<file path="src/rtl/cobs_frame_decoder.sv">
// cobs_frame_decoder
//   COBS-decodes the 0x00-delimited UART trace byte stream back into frame
//   payload bytes, with per-frame status.
// Ports:
//   clk_i, reset_i       clock, synchronous active-high reset
//   in_data/in_valid     encoded input byte stream
//   in_ready             combinational: !out_valid || out_ready
//   out_data/out_valid   decoded payload byte, accepted on out_ready
//   out_last             out_data is the final byte of its frame
//   frame_done           1-cycle pulse at frame termination
//   frame_len            decoded bytes delivered for the frame (with frame_done)
//   frame_error          frame truncated or overflowed (with frame_done)
// Optional feature (macro COBS_DEC_STATS_EN):
//   stat_frames/stat_errors/stat_dropped saturating 16-bit counters.
module cobs_frame_decoder #(
  parameter int unsigned MaxFrameLen = 256,
  parameter int unsigned LenWidth    = $clog2(MaxFrameLen + 1)
) (
  input  logic                clk_i,
  input  logic                reset_i,
  input  logic [7:0]          in_data,
  input  logic                in_valid,
  output logic                in_ready,
  output logic [7:0]          out_data,
  output logic                out_valid,
  input  logic                out_ready,
  output logic                out_last,
  output logic                frame_done,
  output logic [LenWidth-1:0] frame_len,
  output logic                frame_error
`ifdef COBS_DEC_STATS_EN
  ,
  output logic [15:0]         stat_frames,
  output logic [15:0]         stat_errors,
  output logic [15:0]         stat_dropped
`endif
);

  typedef enum logic [1:0] {
    RESYNC = 2'd0,
    CODE   = 2'd1,
    DATA   = 2'd2,
    DROP   = 2'd3
  } state_e;

  state_e                state_q, state_d;
  logic [7:0]            remaining_q, remaining_d;
  logic                  pend_zero_q, pend_zero_d;
  logic                  in_frame_q, in_frame_d;
  logic [7:0]            hold_data_q, hold_data_d;
  logic                  hold_valid_q, hold_valid_d;
  logic [LenWidth-1:0]   len_q, len_d;
  logic [7:0]            out_data_q, out_data_d;
  logic                  out_valid_q, out_valid_d;
  logic                  out_last_q, out_last_d;
  logic                  frame_done_q, frame_done_d;
  logic [LenWidth-1:0]   frame_len_q, frame_len_d;
  logic                  frame_error_q, frame_error_d;

  logic                  accept;
  logic                  produce;
  logic [7:0]            prod_byte;
  logic                  terminate;
  logic                  term_err;

  assign in_ready = !out_valid_q || out_ready;
  assign accept   = in_valid && in_ready;

  // Next-state: decode FSM, hold-register delivery, overflow and termination
  always_comb begin
    state_d       = state_q;
    remaining_d   = remaining_q;
    pend_zero_d   = pend_zero_q;
    in_frame_d    = in_frame_q;
    hold_data_d   = hold_data_q;
    hold_valid_d  = hold_valid_q;
    len_d         = len_q;
    out_data_d    = out_data_q;
    out_valid_d   = out_valid_q && !out_ready;
    out_last_d    = out_last_q;
    frame_done_d  = 1'b0;
    frame_len_d   = frame_len_q;
    frame_error_d = frame_error_q;
    produce       = 1'b0;
    prod_byte     = 8'h00;
    terminate     = 1'b0;
    term_err      = 1'b0;

    if (accept) begin
      unique case (state_q)
        RESYNC: begin
          if (in_data == 8'h00) state_d = CODE;
        end
        CODE: begin
          if (in_data == 8'h00) begin
            // Delimiter with no code byte seen is just an inter-frame gap
            terminate = in_frame_q;
          end else begin
            in_frame_d  = 1'b1;
            remaining_d = in_data - 8'd1;
            produce     = pend_zero_q;
            prod_byte   = 8'h00;
            pend_zero_d = (in_data != 8'hFF);
            state_d     = (in_data > 8'd1) ? DATA : CODE;
          end
        end
        DATA: begin
          if (in_data == 8'h00) begin
            terminate = 1'b1;
            term_err  = 1'b1;
          end else begin
            produce     = 1'b1;
            prod_byte   = in_data;
            remaining_d = remaining_q - 8'd1;
            if (remaining_q == 8'd1) state_d = CODE;
          end
        end
        DROP: begin
          if (in_data == 8'h00) begin
            terminate = 1'b1;
            term_err  = 1'b1;
          end
        end
        default: state_d = RESYNC;
      endcase
    end

    if (produce) begin
      if (len_q == LenWidth'(MaxFrameLen)) begin
        // Overflow: drop this byte, flush hold as the frame's last byte
        state_d      = DROP;
        hold_valid_d = 1'b0;
        if (hold_valid_q) begin
          out_data_d  = hold_data_q;
          out_last_d  = 1'b1;
          out_valid_d = 1'b1;
        end
      end else begin
        hold_data_d  = prod_byte;
        hold_valid_d = 1'b1;
        len_d        = len_q + LenWidth'(1);
        if (hold_valid_q) begin
          out_data_d  = hold_data_q;
          out_last_d  = 1'b0;
          out_valid_d = 1'b1;
        end
      end
    end

    if (terminate) begin
      if (hold_valid_q) begin
        out_data_d  = hold_data_q;
        out_last_d  = 1'b1;
        out_valid_d = 1'b1;
      end
      hold_valid_d  = 1'b0;
      frame_done_d  = 1'b1;
      frame_len_d   = len_q;
      frame_error_d = term_err;
      len_d         = '0;
      pend_zero_d   = 1'b0;
      in_frame_d    = 1'b0;
      state_d       = CODE;
    end
  end

  // State registers
  always_ff @(posedge clk_i) begin
    if (reset_i) begin
      state_q       <= RESYNC;
      remaining_q   <= 8'h00;
      pend_zero_q   <= 1'b0;
      in_frame_q    <= 1'b0;
      hold_data_q   <= 8'h00;
      hold_valid_q  <= 1'b0;
      len_q         <= '0;
      out_data_q    <= 8'h00;
      out_valid_q   <= 1'b0;
      out_last_q    <= 1'b0;
      frame_done_q  <= 1'b0;
      frame_len_q   <= '0;
      frame_error_q <= 1'b0;
    end else begin
      state_q       <= state_d;
      remaining_q   <= remaining_d;
      pend_zero_q   <= pend_zero_d;
      in_frame_q    <= in_frame_d;
      hold_data_q   <= hold_data_d;
      hold_valid_q  <= hold_valid_d;
      len_q         <= len_d;
      out_data_q    <= out_data_d;
      out_valid_q   <= out_valid_d;
      out_last_q    <= out_last_d;
      frame_done_q  <= frame_done_d;
      frame_len_q   <= frame_len_d;
      frame_error_q <= frame_error_d;
    end
  end

  assign out_data    = out_data_q;
  assign out_valid   = out_valid_q;
  assign out_last    = out_last_q;
  assign frame_done  = frame_done_q;
  assign frame_len   = frame_len_q;
  assign frame_error = frame_error_q;

`ifdef COBS_DEC_STATS_EN
  logic [15:0] stat_frames_q, stat_frames_d;
  logic [15:0] stat_errors_q, stat_errors_d;
  logic [15:0] stat_dropped_q, stat_dropped_d;
  logic        drop_byte;

  // Non-delimiter bytes discarded while hunting for a frame boundary
  assign drop_byte = accept && (in_data != 8'h00) &&
                     ((state_q == RESYNC) || (state_q == DROP));

  // Saturating statistics counters
  always_comb begin
    stat_frames_d  = stat_frames_q;
    stat_errors_d  = stat_errors_q;
    stat_dropped_d = stat_dropped_q;
    if (frame_done_d && (stat_frames_q != 16'hFFFF))
      stat_frames_d = stat_frames_q + 16'd1;
    if (frame_done_d && term_err && (stat_errors_q != 16'hFFFF))
      stat_errors_d = stat_errors_q + 16'd1;
    if (drop_byte && (stat_dropped_q != 16'hFFFF))
      stat_dropped_d = stat_dropped_q + 16'd1;
  end

  always_ff @(posedge clk_i) begin
    if (reset_i) begin
      stat_frames_q  <= 16'h0000;
      stat_errors_q  <= 16'h0000;
      stat_dropped_q <= 16'h0000;
    end else begin
      stat_frames_q  <= stat_frames_d;
      stat_errors_q  <= stat_errors_d;
      stat_dropped_q <= stat_dropped_d;
    end
  end

  assign stat_frames  = stat_frames_q;
  assign stat_errors  = stat_errors_q;
  assign stat_dropped = stat_dropped_q;
`endif

endmodule

</file>
<file path="config.mk">
export PLATFORM = asap7
export DESIGN_NAME = cobs_frame_decoder
export DESIGN_NICKNAME = d
export VERILOG_FILES = /design/src/rtl/cobs_frame_decoder.sv
export SDC_FILE = /design/constraint.sdc
export NUM_CORES = 1
export LEC_CHECK = 0
export BUFFER_PORTS_ARGS = -buffer_cell BUFx3_ASAP7_75t_R
export CAP_MARGIN = 0
export CELL_PAD_IN_SITES_DETAIL_PLACEMENT = 2
export CELL_PAD_IN_SITES_GLOBAL_PLACEMENT = 2
export CORE_UTILIZATION = 41
export CORNER = WC
export DETAILED_ROUTE_END_ITERATION = 7
export MAX_ROUTING_LAYER = M5
export PLACE_DENSITY = 0.85
export SYNTH_ARGS = -nofsm -noshare
export SYNTH_HDL_FRONTEND = slang
export SYNTH_SLANG_ARGS = --single-unit
</file>
<file path="constraint.sdc">
# times in ps, capacitances in fF
create_clock -name clk_i -period 1370 [get_ports clk_i]
set_input_delay 137 -clock clk_i [delete_from_list [all_inputs] [get_ports clk_i]]
set_output_delay 137 -clock clk_i [all_outputs]
set_load 5 [all_outputs]
</file>
==> key figures, run 1 <==
Run status
  • Status: completed

Routing
  • Routed WL per cell: between 1.5 and 2 µm
  • 1st-iter DRT viols: 74
  • Final ANT Viol Nets: 0
  • Initial DRT Pass Iterations: 3
  • Routed wl M4: a little over 40 µm
  • Number of vias per cell: about 6.6
  • Routed length on M2: approximately 350 µm
  • Via count: approximately 2,800
  • DRC: 0
  • Routed WL: 810 µm
  • M3 routed wirelength: roughly 390 µm

Synth
  • Mapped Nets: about 360
  • Most frequent cells after synthesis: DFFHQNx1, INVx1, OA211x2
  • Post-synth top area cell: DFFHQNx1
  • Area share of the largest cell type after synthesis: a little over a third
  • FFs w/ async S/R, synth: 0%
  • Unique masters post-synth: 32
  • Post-Synthesis Cell Area: between 40 and 50 µm²
  • Sequential area share after synthesis: between 30% and 40%
  • Post-synth top flop: DFFHQNx1
  • Number of warnings issued by yosys: 1
  • Synth top area cells: DFFHQNx1, OA211x2, BUFx2
  • Mapped Cells: 343
  • Syn_area_per_cell: between 0.1 and 0.15 µm²
  • Seq cells post-synth: roughly 50

Power
  • Leak: just over 0.6 µW
  • VDD IR max: between 0.7 and 0.8 mV
  • P per Cell Area: between 1000 and 1500 nW/µm²
  • Total power: about 58 µW

GRT
  • Vias in the first global route: 2,773
  • GRT Overall Usage: a little under a tenth
  • Gr ovfl total: 0
  • Largest net degree at the start of global routing: 24
  • First-pass GRT wire length: roughly 1300 µm

STA
  • RSZ-0062 raised after global routing: false
  • Final period util: 45.0%
  • Final max-slew violation count: 0
  • Final setup vio count: 0
  • Slew of the pin with the lowest slew margin: 241 ps
  • Worst Slack Setup Final: about 750 ps
  • Final hold violation count: 0
  • Final min period: about 600 ps
  • Highest clock rate: 1620 MHz
  • Setup tns final: 0 ps
  • Max_slew headroom: between 20% and 30%
  • Clk_skew: roughly 11 ps

Layout
  • Area growth from synthesis to layout: 4.49%
  • Total Nets Final: roughly 350
  • Layout cell share with drive strength beyond 1: between 30% and 40%
  • Fillers: about 660
  • # diodes: 0

Critical path
  • CP arrival: between 600 and 700 ps
  • Crit-path max FO: 19
  • Cell family with most CP delay: compound AO/OA/AOI/OAI gates
  • Setup CP Type: register to register
  • Cells along the critical path: INVx1, NAND2x1, AO21x1, OR2x2, OA211x2
  • CP required: roughly 1400 ps
  • CP startpoint kind: register
  • Nature of the critical path endpoint: register
  • Worst path max stage delay: roughly 150 ps
  • Crit path buffers/inverters: 1
  • Crit path max-delay cell type: AO21x1

Clock tree
  • Postcts setup bufs: 0
  • CTS tree: done
  • # resized after CTS: 0
  • Root Driver: BUFx2
  • Total clock sinks: between 50 and 60
  • Worst-path clk slew: about 74 ps
  • H-tree levels: 2
  • # hold bufs at CTS: 0
  • Num CTS Buffers: 5
  • Clock Latency Late Sink: 90 ps
  • Bufs on Longest Clock Path: 2

Die
  • Die width: 12.1 µm
  • CORE AREA: 100 µm²
  • Number of placement rows: 37
  • Die area: roughly 150 µm²
  • Die Height: 12.1 µm
  • # IOs: 34
  • Initial core utilization: a little over two fifths

Place
  • Post-Place Setup Slack: around 770 ps
  • DPL Wire Length: between 600 and 700 µm
  • Gpl congestion: approximately 0.54
  • # port buffers: 33

Min path
  • Hold Path Class: input port to register

Flow run
  • Max cap viols: 0
final cells by class:
cell class,count,area (µm²),area share (%)
well taps,74,2.16,4.93
repair buffers,35,3.03,6.93
inverters,51,2.23,5.10
multi-input cells,196,20.6,47.1
flip-flops and latches,51,14.9,34.0
clock buffers,6,0.802,1.83
clock inverters,1,0.0729,0.167
flip-flops by register name (all words and copies together) (netlist names):
name	cells
remaining_q	8
len_q	9
hold_data_q	8
pend_zero_q	1
in_frame_q	1
frame_error	1
state_q	2
hold_valid_q	1
out_last	1
out_data	8
out_valid	1
frame_len	9
frame_done	1
through the flow:
step | cell area [µm²] | hold slack, ps | cells | util (%)
after floorplan | 41.9 | 82.6 | 343 | -
after global placement | 42.9 | 88.4 | 407 | 42.7
after detailed placement | 42.9 | 88.7 | 407 | 42.7
after CTS | 43.8 | 75.1 | 414 | 43.6
after global routing | 43.8 | 71.9 | 414 | 43.6
final | 43.8 | 78.8 | 414 | 43.6
worst paths after layout:
kind              start         to  slack (ps)  cells after the start
max          state_q[1]   len_q[3]         753                      5
min reg2reg    out_last   out_last          86                      1
min           out_ready  out_valid          79                      3
max reg2reg  state_q[1]   len_q[3]         753                      5
cells by family (layout without fill, tap and decap cells):
family	count (synthesis)	in the layout	synth area share [%]
compound gates	100	100	27.4
buf+inv	96	93	15.3
simple gates	93	93	20.6
flops	51	51	35.5
xor+xnor	3	3	1.15
tightest hold or removal path: stages:
cell	delay (ps)
BUFx3	20
OR2x2	29
AOI21x1	15
power breakdown:
| group | total, µW | switching (µW) | internal (µW) |
|---|---|---|---|
| Clock | 19.8 | 10.8 | 8.96 |
| Combinational | 3.87 | 2.06 | 1.34 |
| Sequential | 34.6 | 0.0186 | 34.5 |
layer usage:
layer	global-route usage, %	share of wire [%]
M7	-	0
M6	-	0
M5	2.04	3.1
M4	1.81	5.1
M3	14.0	49
M2	15.8	43
layout by cell type (no fill, tap or decap), types with 5 or more instances in the layout:
cell type  Yosys  routed
INVx1         51      51
DFFHQNx1      51      51
BUFx3          4      33
OA211x2       32      32
AO21x1        23      23
NAND2x1       16      16
AND3x1        16      16
OA21x2        13      13
OAI21x1       13      13
NOR2x1        13      13
OR3x1         11      11
AND2x2        10      10
OR4x1          9       9
AOI21x1        7       7
BUFx2         31       7
OR2x2          6       6
AND4x1         5       5
(Power assumes the default switching activity.)
==> run 2: changes to the inputs <==
--- a/config.mk
+++ b/config.mk
@@ -9,11 +9,11 @@
 export CAP_MARGIN = 0
 export CELL_PAD_IN_SITES_DETAIL_PLACEMENT = 2
 export CELL_PAD_IN_SITES_GLOBAL_PLACEMENT = 2
-export CORE_UTILIZATION = 41
+export CORE_UTILIZATION = 38
 export CORNER = WC
 export DETAILED_ROUTE_END_ITERATION = 7
 export MAX_ROUTING_LAYER = M5
-export PLACE_DENSITY = 0.85
+export PLACE_DENSITY = 0.8
 export SYNTH_ARGS = -nofsm -noshare
 export SYNTH_HDL_FRONTEND = slang
 export SYNTH_SLANG_ARGS = --single-unit
==> constraint.sdc (replaced) <==
# times in ps, capacitances in fF
create_clock -name clk_i -period 610 [get_ports clk_i]
set_input_delay 61 -clock clk_i [delete_from_list [all_inputs] [get_ports clk_i]]
set_output_delay 61 -clock clk_i [all_outputs]
set_load 5 [all_outputs]
==> run 2 against run 1 <==
Global-route usage shrank 0.33 points. Combinational power grew 110%. Worst hold slack lost 69 ps. Sequential power grew 120%. Sequential share of layout area is essentially flat. Final area is essentially flat. Register-to-register slack lost 640 ps. Clock-buffer cell count is the same. Largest power group unchanged. Highest routed layer unchanged.
==> key figures, run 2 (synthesized netlist as in run 1, its figures left out) <==
Power
  • P per Cell Area: about 2700 nW/µm²
  • Total power: 118 µW
  • VDD IR max: approximately 0.91 mV
  • Register share of total power: roughly two thirds
  • Combinational Power Share: around 6.9%
  • Sw Share: between 20% and 30%
  • Clock share of power: ~28%
  • NetSw: approximately 29 µW
  • Int Pwr: between 80 and 90 µW
  • Leak: a little over 0.6 µW

Clock tree
  • Bufs on Longest Clock Path: 2
  • Root Driver: BUFx2
  • H-tree levels: 2
  • Total clock sinks: 51
  • Num CTS Buffers: 5
  • CTS tree: done
  • Worst-path clk slew: 70 ps
  • Clock Latency Late Sink: approximately 87 ps
  • Postcts setup bufs: 0

Layout
  • Layout cell share with drive strength beyond 1: approximately 33%
  • Total Nets Final: 356
  • Most frequent cells in the layout: INVx1, DFFHQNx1, BUFx3
  • Fillers: 672
  • Final instance area: roughly 44 µm²
  • Layout Cells excl Fill: 420
  • Area growth from synthesis to layout: 4.46%
  • # diodes: 0

Routing
  • DRC: 0
  • Via count: between 2,000 and 3,000
  • Routed WL per cell: about 2.0 µm
  • Number of vias per cell: slightly below 7
  • Initial DRT Pass Iterations: 4
  • Final ANT Viol Nets: 0
  • 1st-iter DRT viols: 98
  • Routed WL: 822 µm

GRT
  • Vias in the first global route: ~2,800
  • GR peak layer: M2
  • First-pass GRT wire length: 1330 µm
  • GRT Overall Usage: under 10%
  • M4 Track Usage GR: under 10%
  • GR Util M2: between 10% and 20%
  • M3 usage: about an eighth
  • Gr ovfl total: 0
  • Largest net degree at the start of global routing: 19

Critical path
  • R2R Setup Slk: between 100 and 150 ps
  • CP arrival: around 560 ps
  • CP startpoint kind: register
  • Nature of the critical path endpoint: register
  • Crit-path max FO: 16
  • Setup CP Type: register to register
  • CP required: 674 ps

Die
  • CORE AREA: approximately 110 µm²
  • Initial core utilization: between 30% and 40%
  • Die Height: between 10 and 15 µm
  • Die width: between 10 and 15 µm
  • Number of placement rows: 38
  • # IOs: 34
  • Die area: between 150 and 200 µm²

STA
  • Slew of the pin with the lowest slew margin: ~170 ps
  • Highest clock rate: approximately 2000 MHz
  • Final max-slew violation count: 0
  • Final setup vio count: 0
  • Final min period: just under 500 ps
  • Final period util: between 80% and 90%
  • Worst Slack Setup Final: between 100 and 150 ps
  • Setup tns final: 0 ps
  • Max_slew headroom: around 47%
  • RSZ-0062 raised after global routing: false
  • Clk_skew: 10.2 ps
  • Final hold violation count: 0

Place
  • # port buffers: 33
  • Gpl congestion: 0.577
  • Placed cell area: about 43 µm²
  • Post-Place Setup Slack: ~100 ps
  • DPL Wire Length: 612 µm
  • Placed insts: between 400 and 500

Min path
  • Hold Path Class: input port to register

Flow run
  • Max cap viols: 0

Run status
  • Status: completed
[run 2: changes by cell type in the layout (fill, tap and decap cells not counted)]
cell	change
BUFx24	-1
BUFx2	+5
[run 2: layer usage]
layer	part of all wire (%)	routed length (µm)
M7	0	0
M6	0	0
M5	3.0	25
M4	6.2	51
M3	46	379
M2	45	366
[run 2: worst paths after layout]
kind                   start    endpoint  depth (start not counted)
setup / recovery  state_q[1]    len_q[0]                          6
hold / removal       reset_i  state_q[0]                          2
setup reg to reg  state_q[1]    len_q[0]                          6
hold reg to reg     out_last    out_last                          1
[run 2: layout make-up]
| type | count | area [µm²] | area share (%) |
|---|---|---|---|
| clock buffer | 6 | 0.437 | 1.00 |
| clock inverter | 1 | 0.0729 | 0.167 |
| inverter | 51 | 2.23 | 5.10 |
| multi-input combinational | 196 | 20.6 | 47.1 |
| sequential | 51 | 14.9 | 34.0 |
| tap | 76 | 2.22 | 5.07 |
| timing repair buffer | 39 | 3.32 | 7.60 |
[run 2: stage by stage]
step	util [%]	hold WS, ps
after floorplan	-	82.6
final	40.9	10.1
after global routing	40.9	2.98
after global placement	40.4	88.3
after detailed placement	40.4	88.5
after CTS	40.8	1.97
[run 2: power groups by stage]
stage | sequential (µW) | combinational [µW] | clock, µW
global placement | 80.9 | 8.07 | 0
floorplan | 80.9 | 5.91 | 0
detailed placement | 80.9 | 8.09 | 0
finish | 77.6 | 8.21 | 32.6
global route | 77.7 | 8.65 | 35.8
CTS | 77.6 | 8.12 | 33.3
[run 2: worst max-delay path, stage by stage (launching register included)]
cell and delay, ps:
DFFHQNx1 146, INVx1 64, NAND2x1 49, AO21x1 47, BUFx2 79, OA21x2 53, OA21x2 31
[run 2: what timing repair did]
| item | CTS | global route |
|---|---|---|
| gates resized for setup | 0 | 0 |
| hold buffers | 0 | 1 |
| endpoints found under the hold margin | 0 | 1 |
==> run 3: changes to the inputs <==
==> constraint.sdc (replaced) <==
# times in ps, capacitances in fF
create_clock -name clk_i -period 465 [get_ports clk_i]
set_input_delay 46.5 -clock clk_i [delete_from_list [all_inputs] [get_ports clk_i]]
set_output_delay 46.5 -clock clk_i [all_outputs]
set_load 5 [all_outputs]
==> run 3 against run 2 <==
Maximum frequency rose by 13%. Register-to-register slack got worse by 87 ps. Combinational power is 44% higher. Flip-flop and latch count is the same. Die area stayed put. Clock skew rose by 2.2 ps. Utilization is 1.7 points higher. Non-clock buffer count up 14. Via count shrank 0.28%. First-iteration DRC count fell by 65%.
==> key figures, run 3 (synthesized netlist as in run 1, its figures left out) <==
Layout
  • Register area: around 15 µm²
  • Fillers: about 690
  • Multi-input logic area: a little over 20 µm²
  • Total Nets Final: 370
  • Layout cell share with drive strength beyond 1: 35.9%
  • Most frequent cells in the layout: INVx1, DFFHQNx1, BUFx3
  • Final instance area: 45.5 µm²
  • Area growth from synthesis to layout: 8.70%
  • Layout Cells excl Fill: 435
  • # diodes: 0

Critical path
  • Worst reg2reg path depth: 7
  • Crit path from: state_q[0]
  • CP arrival: 508 ps
  • Crit-path max FO: 12
  • Reg-to-reg endpoint: out_valid
  • Setup CP Type: register to register
  • R2R Setup Slk: approximately 29 ps
  • Nature of the critical path endpoint: register
  • CP required: about 540 ps
  • Worst flop-to-flop path startpoint: state_q[0]
  • CP startpoint kind: register

Power
  • Int Pwr: roughly 130 µW
  • Sw Share: about a quarter
  • P per Cell Area: 3910 nW/µm²
  • NetSw: approximately 43 µW
  • Combinational Power Share: approximately 6.6%
  • Total power: between 150 and 200 µW
  • Clock share of power: 36.1%
  • Register share of total power: 57.3%
  • VDD IR max: 1.71 mV
  • Leak: 0.647 µW

GRT
  • Vias in the first global route: 2,857
  • GRT Overall Usage: 8.90%
  • Largest net degree at the start of global routing: 19
  • First-pass GRT wire length: 1380 µm
  • Gr ovfl total: 0

Routing
  • DRC: 0
  • Number of vias per cell: approximately 6.6
  • Initial DRT Pass Iterations: 3
  • Routed WL per cell: 1.94 µm
  • 1st-iter DRT viols: 34
  • Via count: around 2,900
  • M3 routed wirelength: roughly 390 µm
  • Routed WL: about 850 µm
  • Routed length on M2: 385 µm
  • Routed wl M4: around 40 µm
  • Final ANT Viol Nets: 0

Run status
  • Status: completed

Flow run
  • Max cap viols: 0

STA
  • Final min period: approximately 440 ps
  • RSZ-0062 raised after global routing: false
  • Max_slew headroom: between 40 and 50%
  • Highest clock rate: 2290 MHz
  • Final max-slew violation count: 0
  • Setup tns final: 0 ps
  • Final hold violation count: 0
  • Clk_skew: 12.4 ps
  • Final setup vio count: 0
  • Slew of the pin with the lowest slew margin: around 170 ps
  • Final period util: ~94%

Die
  • Die Height: between 10 and 15 µm
  • Number of placement rows: 38
  • Initial core utilization: between 30% and 40%
  • CORE AREA: between 100 and 150 µm²
  • Die width: between 10 and 15 µm
  • Die area: ~160 µm²
  • # IOs: 34

Min path
  • Worst hold endpoint: hold_data_q[7]
  • Hold_sp: in_data[7]
  • Hold Path Class: input port to register
  • Worst hold stages: 3

Clock tree
  • CTS tree: done
  • Postcts setup bufs: 0
  • Total clock sinks: about 50
  • Bufs on Longest Clock Path: 2
  • Root Driver: BUFx2
  • H-tree levels: 2
  • Num CTS Buffers: 5
  • Worst-path clk slew: between 80 and 90 ps
  • Clock Latency Late Sink: between 90 and 100 ps

Place
  • Gpl congestion: ~0.55
  • DPL Wire Length: approximately 620 µm
  • Placed cell area: 43.7 µm²
  • Placed insts: around 420
  • # port buffers: 33
## run 3: cell types whose count changed in the layout (fill, tap and decap cells not counted)
cell | previous run | this run
BUFx2 | 12 | 24
BUFx24 | 0 | 1
BUFx6f | 0 | 1
CKINVDCx5p33 | 0 | 1
## run 3: final cells by class
cell class                 instances  area share (%)
multi-input combinational        196            45.2
sequential                        51            32.7
timing repair buffer              53            9.71
inverter                          51            4.90
tap                               76            4.87
clock buffer                       6            1.76
clock inverter                     2           0.865
## run 3: what timing repair did
action | CTS | global route
endpoints found under the setup margin | 0 | 0
resized for setup | 0 | 0
hold buffers | 9 | 0
endpoints found under the hold margin | 11 | 0
## run 3: critical path: stages, from the launching register on
cell      delay [ps]
DFFHQNx1          97
BUFx2             59
INVx1             49
AND3x1            50
OA31x2            67
NAND2x2           38
AOI21x1           23
BUFx2             33
## run 3: worst max path at each step
stage,to,slack (ps)
CTS,out_valid,31
global placement,out_data[3],40
detailed placement,frame_len[3],41
finish,out_valid,29
floorplan,len_q[3],13
global route,out_valid,4
## run 3: metal layers
| metal | share of wire, % | vias to the layer above | global-route usage [%] |
|---|---|---|---|
| M3 | 47 | 79 | 13.7 |
| M5 | 3.0 | 0 | 1.49 |
| M2 | 46 | 1583 | 16.2 |
| M7 | 0 | - | - |
| M1 | - | 1181 | - |
| M4 | 4.7 | 28 | 1.73 |
| M6 | 0 | 0 | - |
## run 3: power groups by stage
stage	logic, µW	clock network [µW]	registers, µW
6_report	11.8	64.2	102
5_1_grt	12.3	68.8	102
4_1_cts	11.8	65.4	102
3_5_place_dp	10.8	0	106
3_3_place_gp	10.7	0	106
2_1_floorplan	7.59	0	106
## run 3: metrics by stage
step / setup WS [ps] / hold WS, ps / utilization, %
6_report: 28.7 / 2.05 / 42.6
5_1_grt: 4.05 / 0.893 / 42.6
4_1_cts: 31.5 / 1.33 / 42.6
3_5_place_dp: 41.1 / 90.6 / 40.8
3_3_place_gp: 40.1 / 88.9 / 40.8
2_1_floorplan: 12.6 / 74.6 / -
